**src/rtl/run_step_control.sv**
```systemverilog
// Run/stop/step controller: debounced EXEC/STEP buttons and core HALT drive a datapath clock enable.
// Optional single-step support is built only when RUN_STEP_CONTROL_STEP_EN is defined.
module run_step_control_debounce #(
    parameter int DEBOUNCE_CYCLES = 50000
) (
    input  logic CLOCK,
    input  logic RESET,
    input  logic raw_i,
    output logic press_o
);

    localparam int DW = (DEBOUNCE_CYCLES < 2) ? 1 : $clog2(DEBOUNCE_CYCLES + 1);
    localparam logic [DW-1:0] LAST = DW'(DEBOUNCE_CYCLES - 1);

    logic          q1_q;
    logic          q2_q;
    logic          level_q;
    logic          level_dly_q;
    logic [DW-1:0] cnt_q;

    always_ff @(posedge CLOCK) begin
        if (RESET) begin
            q1_q        <= 1'b0;
            q2_q        <= 1'b0;
            level_q     <= 1'b0;
            level_dly_q <= 1'b0;
            cnt_q       <= '0;
        end else begin
            q1_q        <= raw_i;
            q2_q        <= q1_q;
            level_dly_q <= level_q;
            if (q2_q != level_q) begin
                // Accept the new level on the Nth consecutive differing edge.
                if (cnt_q == LAST) begin
                    level_q <= q2_q;
                    cnt_q   <= '0;
                end else begin
                    cnt_q <= cnt_q + DW'(1);
                end
            end else begin
                cnt_q <= '0;
            end
        end
    end

    assign press_o = level_q & ~level_dly_q;

endmodule

module run_step_control #(
    parameter int DEBOUNCE_CYCLES = 50000,
    parameter int CNT_W           = 16
) (
    input  logic             CLOCK,
    input  logic             RESET,
    input  logic             EXEC,
    input  logic             STEP,
    input  logic             HALT,
    output logic             CLK_EN,
    output logic             RUNNING,
    output logic             HALTED,
    output logic [CNT_W-1:0] CYCLE_COUNT
);

    typedef enum logic [1:0] {
        S_STOP   = 2'd0,
        S_RUN    = 2'd1,
        S_STEP   = 2'd2,
        S_HALTED = 2'd3
    } state_t;

    state_t           state_q;
    state_t           state_d;
    logic             clk_en_q;
    logic             running_q;
    logic             halted_q;
    logic [CNT_W-1:0] count_q;
    logic             exec_press;
    logic             step_press;

    run_step_control_debounce #(
        .DEBOUNCE_CYCLES(DEBOUNCE_CYCLES)
    ) u_exec_db (
        .CLOCK  (CLOCK),
        .RESET  (RESET),
        .raw_i  (EXEC),
        .press_o(exec_press)
    );

`ifdef RUN_STEP_CONTROL_STEP_EN
    run_step_control_debounce #(
        .DEBOUNCE_CYCLES(DEBOUNCE_CYCLES)
    ) u_step_db (
        .CLOCK  (CLOCK),
        .RESET  (RESET),
        .raw_i  (STEP),
        .press_o(step_press)
    );
`else
    logic unused_step;
    assign unused_step = STEP;
    assign step_press  = 1'b0;
`endif

    always_comb begin
        state_d = state_q;
        unique case (state_q)
            S_STOP: begin
                if (exec_press)
                    state_d = S_RUN;
`ifdef RUN_STEP_CONTROL_STEP_EN
                else if (step_press)
                    state_d = S_STEP;
`endif
            end
            S_RUN: begin
                if (HALT)
                    state_d = S_HALTED;
                else if (exec_press)
                    state_d = S_STOP;
            end
            S_STEP: begin
                state_d = HALT ? S_HALTED : S_STOP;
            end
            S_HALTED: begin
                if (exec_press && !HALT)
                    state_d = S_STOP;
            end
            default: state_d = S_STOP;
        endcase
    end

    // Outputs are registered copies of the next-state decode.
    always_ff @(posedge CLOCK) begin
        if (RESET) begin
            state_q   <= S_STOP;
            clk_en_q  <= 1'b0;
            running_q <= 1'b0;
            halted_q  <= 1'b0;
        end else begin
            state_q   <= state_d;
            clk_en_q  <= (state_d == S_RUN) || (state_d == S_STEP);
            running_q <= (state_d == S_RUN);
            halted_q  <= (state_d == S_HALTED);
        end
    end

    always_ff @(posedge CLOCK) begin
        if (RESET)
            count_q <= '0;
        else if (clk_en_q && (count_q != {CNT_W{1'b1}}))
            count_q <= count_q + CNT_W'(1);
    end

    assign CLK_EN      = clk_en_q;
    assign RUNNING     = running_q;
    assign HALTED      = halted_q;
    assign CYCLE_COUNT = count_q;

endmodule
```
**config.mk**
```make
export PLATFORM = asap7
export DESIGN_NAME = run_step_control
export DESIGN_NICKNAME = d
export VERILOG_FILES = /design/src/rtl/run_step_control.sv
export SDC_FILE = /design/constraint.sdc
export NUM_CORES = 1
export LEC_CHECK = 0
export ABC_CLOCK_PERIOD_IN_PS = 800
export BUFFER_PORTS_ARGS = -buffer_cell BUFx2_ASAP7_75t_R
export CAP_MARGIN = 20
export CORE_ASPECT_RATIO = 0.8
export CORE_MARGIN = 1
export CORE_UTILIZATION = 60
export CORNER = WC
export CTS_CLUSTER_SIZE = 20
export DETAILED_ROUTE_END_ITERATION = 6
export GPL_ROUTABILITY_DRIVEN = 0
export PLACE_DENSITY = 0.83
export SYNTH_ARGS = -nofsm -noshare
export SYNTH_HDL_FRONTEND = slang
export SYNTH_SLANG_ARGS = --single-unit
```
**constraint.sdc**
```tcl
# times in ps, capacitances in fF
create_clock -name CLOCK -period 800 [get_ports CLOCK]
set_input_delay 120 -clock CLOCK [delete_from_list [all_inputs] [get_ports CLOCK]]
set_output_delay 120 -clock CLOCK [all_outputs]
set_load 1 [all_outputs]
```
==> results.py, run 1 <==
metrics = {
    "outcome": {
        "outcome": "complete, no violations",
    },
    "clock_tree": {
        "cts_htree_levels": 2,
        "cts_root_buffer": "BUFx2",
        "clock_path_buffers": 2,
        "cts_setup_buffers": 0,
        "cts_tree": "done",
        "numClockSinks": 39,
        "hold_buffers": 0,
        "clk_pin_slew_ps": 52,
        "clkLatencyLatePin_ps": 78,
        "cts_resized": 0,
        "numCtsBuffers": 5,
    },
    "die": {
        "die-area_um2": 73.47,
        "core_area_um2": 41.33,
        "die_w_um": 9.336,
        "start_util": 0.6251,
        "rows": 21,
        "die_h_um": 7.869,
        "ioPinCount": 24,
    },
    "critical_path": {
        "cp-end-kind": "register",
        "critPathKind": "register to register",
        "crit_fanout": 7,
        "ff2ff_path_depth": 5,
        "cpMaxStageDelayCell": "DFFHQNx1",
        "slowest_delay_ps": 112,
        "cp-start-kind": "register",
        "critical_path_buf_inv_count": 0,
        "path_cells": "OR4x2 -> OR3x1 -> OR4x1 -> OAI21x1 -> AND3x2",
        "cp.depth": 5,
        "arrival_ps": 512,
        "path_delay_family": "simple AND/OR/NAND/NOR gates",
        "critPathRequiredTime_ps": 856,
    },
    "run": {
        "drv_cap": 0,
    },
    "finish": {
        "seq_area_um2": 11.37,
        "multi_input_area_um2": 12.76,
        "drive_above_1_share": 0.3182,
        "nFillCells": 213,
        "syn_to_final_growth_pct": 11.51,
        "fin_util": 0.6970,
        "nets": 224,
        "insertedDiodeCount": 0,
    },
    "timing": {
        "layout_worst_path_cycle_share": 0.5696,
        "maxSlewHeadroom": 0.5082,
        "final-setup-viol-count": 0,
        "rsz0062_at_grt": "false",
        "max_freq_mhz": 2195,
        "period_needed_ps": 455.7,
        "fin_setup_tns_ps": 0,
        "skew_ps": 7.980,
        "finalMaxSlewViolations": 0,
        "worst_slew_pin_slew_ps": 157.4,
        "timing.hold.ws_ps": 64.49,
        "hold_viol_final": 0,
        "final.setup.worst_slack_ps": 344.3,
    },
    "synthesis": {
        "synth_warnings": 1,
        "yosysTopAreaCell": "DFFHQNx1",
        "synth_seq_cells": 39,
        "synth.area.top_cells": "DFFHQNx1, AND3x1, OR3x1",
        "ys_types": 27,
        "synth_top_area_share": 0.4402,
        "ys_seq_area_frac": 0.4402,
        "syn_avg_cell_area_um2": 0.1311,
        "syn_inst": 197,
        "mappedNetlistArea_um2": 25.84,
        "syn_nets": 202,
    },
    "routing": {
        "dr_wl_m3_um": 178,
        "ant_nets": 0,
        "wl_per_cell_um": 1.462,
        "drc_errors": 0,
        "vias": 1679,
        "drt-initial-drc-count": 8,
        "drt-pass1-iter-count": 2,
        "totalWireLength_um": 383,
        "via_per_inst": 6.408,
        "wirelength_m2_um": 164,
        "dr_wl_m4_um": 30,
    },
    "placement": {
        "pre_cts_ws_ps": 356.2,
        "portBuffers": 22,
        "hpwlAfterDp_um": 290.1,
    },
    "power": {
        "leakagePower_nw": 376.8,
        "ir_worst_vdd_mv": 0.8184,
        "fin_total_pwr_w": 0.00007048,
        "power.density_mw_per_mm2": 2446,
    },
    "hold_path": {
        "worstHoldPathType": "primary input to register",
        "whs_path_depth": 2,
    },
    "global_route": {
        "grt_pass1_vias": 1604,
        "overflow": 0,
        "grt_start_max_net_pins": 17,
        "track_usage": 0.06800,
        "grt_first_pass_wirelength_um": 649,
    },
}
registers in the layout, summed over array words and instances (netlist names):
name                   flops
CYCLE_COUNT               16
CLK_EN                     1
u_exec_db.level_dly_q      1
u_exec_db.cnt_q           16
state_q                    2
u_exec_db.q2_q             1
u_exec_db.level_q          1
u_exec_db.q1_q             1
logic make-up after synthesis:
kind of cell / after synthesis / share of synthesized area
xor gates and xnor gates: 9 / 0.05643
AOI/OAI and AO/OA: 25 / 0.1174
and+or+nand+nor: 90 / 0.3200
DFF: 39 / 0.4402
buffers and inverters: 34 / 0.06603
power by group:
part            total (W)  leakage, nW  internal [W]  switching (W)
sequential      0.0000454         98.2     0.0000452    0.000000115
combinational  0.00000168          269   0.000000489    0.000000922
clock           0.0000234         9.43    0.00000947      0.0000139
total           0.0000705          377     0.0000551      0.0000150
cells in the mapped netlist, drive strengths merged:
master / instances
OA211: 7
INV: 27
OR4: 6
AND5: 1
DFFHQN: 39
AOI21: 2
OAI22: 1
NAND2: 12
AO21: 2
BUF: 7
OR2: 9
XOR2: 2
OA21: 2
OR3: 14
OAI21: 8
OR5: 1
AND2: 12
AND4: 5
NOR2: 9
AND3: 19
XNOR2: 7
AOI211: 3
NOR3: 2
cells in the final DEF (no fill, tap or decap), types with 2 or more instances in the layout:
master	count
OR3x1	14
OR4x1	5
AOI211x1	3
AND2x2	12
NAND2x1	12
NOR3x1	2
NOR2x1	9
INVx1	27
DFFHQNx1	39
OA211x2	7
OA21x2	2
XOR2x2	2
BUFx2	28
AND3x1	18
BUFx4f	2
AND4x1	5
AOI21x1	2
AO21x1	2
OR2x2	9
XNOR2x2	6
OAI21x1	8
through the flow:
step           cell area (µm²)  cells
3_3_place_gp             28.14    254
3_5_place_dp             28.14    254
4_1_cts                  28.81    262
6_report                 28.81    262
5_1_grt                  28.81    262
2_1_floorplan            25.84    197
worst paths after layout:
check                startpoint             endpoint  slack (ps)
max          u_exec_db.cnt_q[0]  u_exec_db.cnt_q[15]         344
min                        EXEC       u_exec_db.q1_q          64
max reg2reg  u_exec_db.cnt_q[0]  u_exec_db.cnt_q[15]         344
min reg2reg      u_exec_db.q1_q       u_exec_db.q2_q          72
area by class of cell:
cell class              count  area share
multi-input cells         124      0.4428
well taps                  42     0.04251
clock buffers               8     0.02328
repair buffers             22     0.05567
inverters                  27     0.04099
flip-flops and latches     39      0.3947
routing by layer:
layer,share of wire,track usage
M2,0.43,0.1482
M4,0.078,0.03174
M5,0.023,0.01897
M3,0.46,0.1344
M6,0,0
M7,0,0
Power figures use the tool's default switching activity.
==> inputs of run 2 (changes only) <==
Settings changed: ABC_CLOCK_PERIOD_IN_PS 800 to 445, CORE_UTILIZATION 60 to 57, PLACE_DENSITY 0.83 to 0.8.
Clock period 800 ps to 445 ps, I/O delays scaled along.
==> run 2 against run 1 <==
Fmax rose by 5.7%. Hold slack worse by 55 ps. Global-route usage barely moved. Clock skew up 0.44 ps. Die area up 4.0%. Non-clock buffer count grew 13. Utilization fell by 2.1 points. Critical path depth is the same. Register-to-register slack worse by 330 ps. First-iteration DRC count grew 25%. Combinational power up 90%. Critical path type unchanged. Critical endpoint is now CYCLE_COUNT[3].
==> results.py, run 2 (synthesized netlist as in run 1, its figures left out) <==
metrics = {
    "timing": {
        "final-setup-viol-count": 0,
        "period_needed_ps": 430.9,
        "finalMaxSlewViolations": 0,
        "hold_viol_final": 0,
        "maxSlewHeadroom": 0.5109,
        "rsz0062_at_grt": "false",
        "skew_ps": 8.420,
        "fin_setup_tns_ps": 0,
        "worst_slew_pin_slew_ps": 156.5,
        "max_freq_mhz": 2321,
        "layout_worst_path_cycle_share": 0.9683,
    },
    "die": {
        "core_area_um2": 44.26,
        "rows": 22,
        "die_w_um": 9.527,
        "ioPinCount": 24,
        "start_util": 0.5837,
        "die-area_um2": 76.43,
        "die_h_um": 8.022,
    },
    "finish": {
        "nets": 237,
        "final_common_cell": "BUFx2",
        "seq_area_um2": 11.37,
        "fin_cells": 277,
        "multi_input_area_um2": 12.76,
        "mostFrequentLayoutCells": "BUFx2, DFFHQNx1, INVx1, AND3x1, OR3x1",
        "nFillCells": 217,
        "syn_to_final_growth_pct": 15.74,
        "drive_above_1_share": 0.3562,
        "insertedDiodeCount": 0,
    },
    "clock_tree": {
        "clk_pin_slew_ps": 53,
        "clock_path_buffers": 2,
        "cts_setup_buffers": 0,
        "numCtsBuffers": 5,
        "cts_resized": 0,
        "cts_root_buffer": "BUFx2",
        "cts_htree_levels": 2,
        "numClockSinks": 39,
        "cts_tree": "done",
        "hold_buffers": 0,
        "clkLatencyLatePin_ps": 80,
    },
    "run": {
        "drv_cap": 0,
    },
    "routing": {
        "vias": 1744,
        "drt-pass1-iter-count": 3,
        "ant_nets": 0,
        "drt-initial-drc-count": 10,
        "drc_errors": 0,
        "totalWireLength_um": 389,
        "via_per_inst": 6.296,
        "dr_wl_m3_um": 179,
        "wirelength_m2_um": 167,
        "wl_per_cell_um": 1.404,
        "dr_wl_m4_um": 33,
    },
    "hold_path": {
        "worstHoldPathType": "primary input to register",
    },
    "global_route": {
        "grt_start_max_net_pins": 16,
        "grt_first_pass_wirelength_um": 682,
        "grt_pass1_vias": 1624,
        "overflow": 0,
        "track_usage": 0.06759,
    },
    "critical_path": {
        "cp-end-kind": "register",
        "arrival_ps": 490,
        "critPathKind": "register to register",
        "crit_fanout": 5,
        "cp-start-kind": "register",
        "critPathRequiredTime_ps": 504,
    },
    "outcome": {
        "outcome": "complete, no violations",
    },
    "power": {
        "leakagePower_nw": 397.9,
        "power.density_mw_per_mm2": 4393,
        "fin_total_pwr_w": 0.0001314,
        "ir_worst_vdd_mv": 1.586,
    },
    "placement": {
        "hpwlAfterDp_um": 309.5,
        "dpl.cell_count": 269,
        "portBuffers": 22,
    },
}
## run 2: layout make-up
type	count	area share
Tap cell	44	0.04291
Multi-Input combinational cell	124	0.4266
Timing Repair Buffer	35	0.08532
Clock inverter	1	0.002438
Clock buffer	7	0.02292
Sequential cell	39	0.3803
Inverter	27	0.03949
## run 2: path summary, 6_finish.rpt
check | to | from | slack (ps) | depth (start not counted)
min | u_exec_db.q1_q | EXEC | 10 | 2
min reg2reg | u_exec_db.q2_q | u_exec_db.q1_q | 72 | 1
max reg2reg | CYCLE_COUNT[3] | CYCLE_COUNT[12] | 14 | 5
max | CYCLE_COUNT[3] | CYCLE_COUNT[12] | 14 | 5
## run 2: critical path, cell delays in order, from the launching register on
cell and delay (ps):
DFFHQNx1 107, OR3x1 61, OR5x1 102, OA211x2 67
XNOR2x2 46, AND2x2 27
## run 2: stage by stage
stage	setup slack, ps	util	area, µm²	hold slack, ps
global placement	30.40	0.6584	29.15	72.49
CTS	17.72	0.6756	29.90	7.864
detailed placement	27.66	0.6584	29.15	72.73
floorplan	22.95	-	25.84	71.70
global route	9.755	0.6756	29.90	1.826
finish	14.12	0.6756	29.90	9.559
## run 2: layer usage
metal,up-vias,GRT usage,share of wire
M7,-,0,0
M6,0,0,0
M5,0,0.02097,0.023
M4,19,0.03263,0.085
M3,88,0.1243,0.46
M2,914,0.1542,0.43
M1,723,-,-
## run 2: where the power goes
| part | switching (W) | internal (W) | total (W) |
|---|---|---|---|
| registers | 0.000000141 | 0.0000812 | 0.0000814 |
| logic | 0.00000181 | 0.00000110 | 0.00000320 |
| clock network | 0.0000264 | 0.0000203 | 0.0000467 |
| total | 0.0000283 | 0.000103 | 0.000131 |
==> inputs of run 3 (changes only) <==
Settings changed: ABC_CLOCK_PERIOD_IN_PS 445 to 460.
Clock period 445 ps to 460 ps, I/O delays scaled along.
==> run 3 against run 2 <==
Clock skew increased by 0.35 ps. Fmax decreased by 3.3%. Critical path depth unchanged. Critical endpoint is now u_exec_db.cnt_q[15]. Hold slack improved by 3.2 ps.
==> results.py, run 3 (synthesized netlist as in run 1, its figures left out) <==
metrics = {
    "critical_path": {
        "cp-start-kind": "register",
        "cp-end-kind": "register",
        "path_cells": "OR4x2 -> OR3x1 -> OR4x1 -> OAI21x1 -> AND3x2",
        "critPathRequiredTime_ps": 516,
        "arrival_ps": 501,
        "critPathKind": "register to register",
        "critical_path_buf_inv_count": 0,
        "cpMaxStageDelayCell": "DFFHQNx1",
        "path_delay_family": "simple AND/OR/NAND/NOR gates",
        "slowest_delay_ps": 104,
        "crit_fanout": 7,
    },
    "routing": {
        "wl_per_cell_um": 1.461,
        "dr_wl_m4_um": 29,
        "ant_nets": 0,
        "drt-initial-drc-count": 17,
        "drt-pass1-iter-count": 3,
        "drc_errors": 0,
        "wirelength_m2_um": 163,
        "dr_wl_m3_um": 194,
        "via_per_inst": 6.221,
        "vias": 1686,
        "totalWireLength_um": 396,
    },
    "clock_tree": {
        "clock_path_buffers": 2,
        "hold_buffers": 0,
        "clk_pin_slew_ps": 56,
        "clkLatencyLatePin_ps": 79,
        "cts_tree": "done",
        "numCtsBuffers": 5,
        "cts_htree_levels": 2,
        "cts_setup_buffers": 0,
        "cts_resized": 0,
        "numClockSinks": 39,
        "cts_root_buffer": "BUFx2",
    },
    "finish": {
        "syn_to_final_growth_pct": 13.88,
        "fin_util": 0.6647,
        "drive_above_1_share": 0.3392,
        "insertedDiodeCount": 0,
        "mostFrequentLayoutCells": "DFFHQNx1, BUFx2, INVx1, AND3x1, OR3x1",
        "final_common_cell": "DFFHQNx1",
        "nets": 231,
    },
    "timing": {
        "fin_setup_tns_ps": 0,
        "finalMaxSlewViolations": 0,
        "worst_slew_pin_slew_ps": 159.1,
        "layout_worst_path_cycle_share": 0.9682,
        "hold_viol_final": 0,
        "max_freq_mhz": 2245,
        "skew_ps": 8.771,
        "period_needed_ps": 445.4,
        "maxSlewHeadroom": 0.5029,
        "final-setup-viol-count": 0,
        "rsz0062_at_grt": "false",
    },
    "global_route": {
        "grt_pass1_vias": 1598,
        "track_usage": 0.06941,
        "overflow": 0,
        "grt_start_max_net_pins": 16,
        "grt_first_pass_wirelength_um": 691,
    },
    "placement": {
        "portBuffers": 22,
        "hpwlAfterDp_um": 306.6,
    },
    "power": {
        "power.density_mw_per_mm2": 4259,
        "leakagePower_nw": 387.6,
        "ir_worst_vdd_mv": 1.719,
    },
    "die": {
        "die-area_um2": 76.43,
        "core_area_um2": 44.26,
        "die_w_um": 9.527,
        "ioPinCount": 24,
        "rows": 22,
        "start_util": 0.5837,
        "die_h_um": 8.022,
    },
    "hold_path": {
        "worstHoldPathType": "primary input to register",
    },
    "outcome": {
        "outcome": "complete, no violations",
    },
    "run": {
        "drv_cap": 0,
    },
}
==> run 3: changes by cell type in the layout (fill, tap and decap cells not counted) <==
cell / change
BUFx2: -4
BUFx4f: -1
INVx3: -1
==> run 3: area by class of cell <==
type / instances / area, µm²
sequential: 39 / 11.37
multi-input combinational: 124 / 12.76
clock buffer: 8 / 0.7144
tap: 44 / 1.283
fill: 234 / 14.84
timing repair buffer: 29 / 2.114
inverter: 27 / 1.181
==> run 3: worst paths after layout <==
check,end,depth (start not counted),from,slack (ps)
worst min-delay path,u_exec_db.q1_q,2,EXEC,13
worst max register to register,u_exec_db.cnt_q[15],5,u_exec_db.cnt_q[2],15
worst min register to register,u_exec_db.q2_q,1,u_exec_db.q1_q,73
worst max-delay path,u_exec_db.cnt_q[15],5,u_exec_db.cnt_q[2],15
==> run 3: power by group <==
part	internal (W)	total (W)	switching (W)
logic	0.00000107	0.00000310	0.00000175
clock network	0.0000191	0.0000434	0.0000243
registers	0.0000785	0.0000788	0.000000141
==> run 3: through the flow <==
stage	setup WS (ps)	cells	power [W]	area [µm²]	hold slack, ps
after floorplan	37.95	197	0.00008460	25.84	71.70
after global placement	34.45	263	0.00008533	28.71	73.33
after detailed placement	28.88	263	0.00008542	28.71	73.52
after CTS	18.75	271	0.0001257	29.42	10.96
after global routing	5.451	271	0.0001280	29.42	5.626
final	14.62	271	0.0001253	29.42	12.75
==> run 3: layer usage <==
layer | vias to the layer above | part of all wire | global-route usage
M7 | - | 0 | 0
M6 | 0 | 0 | 0
M5 | 0 | 0.023 | 0.02318
M4 | 19 | 0.073 | 0.02936
M3 | 69 | 0.49 | 0.1288
M2 | 887 | 0.41 | 0.1594
M1 | 711 | - | -
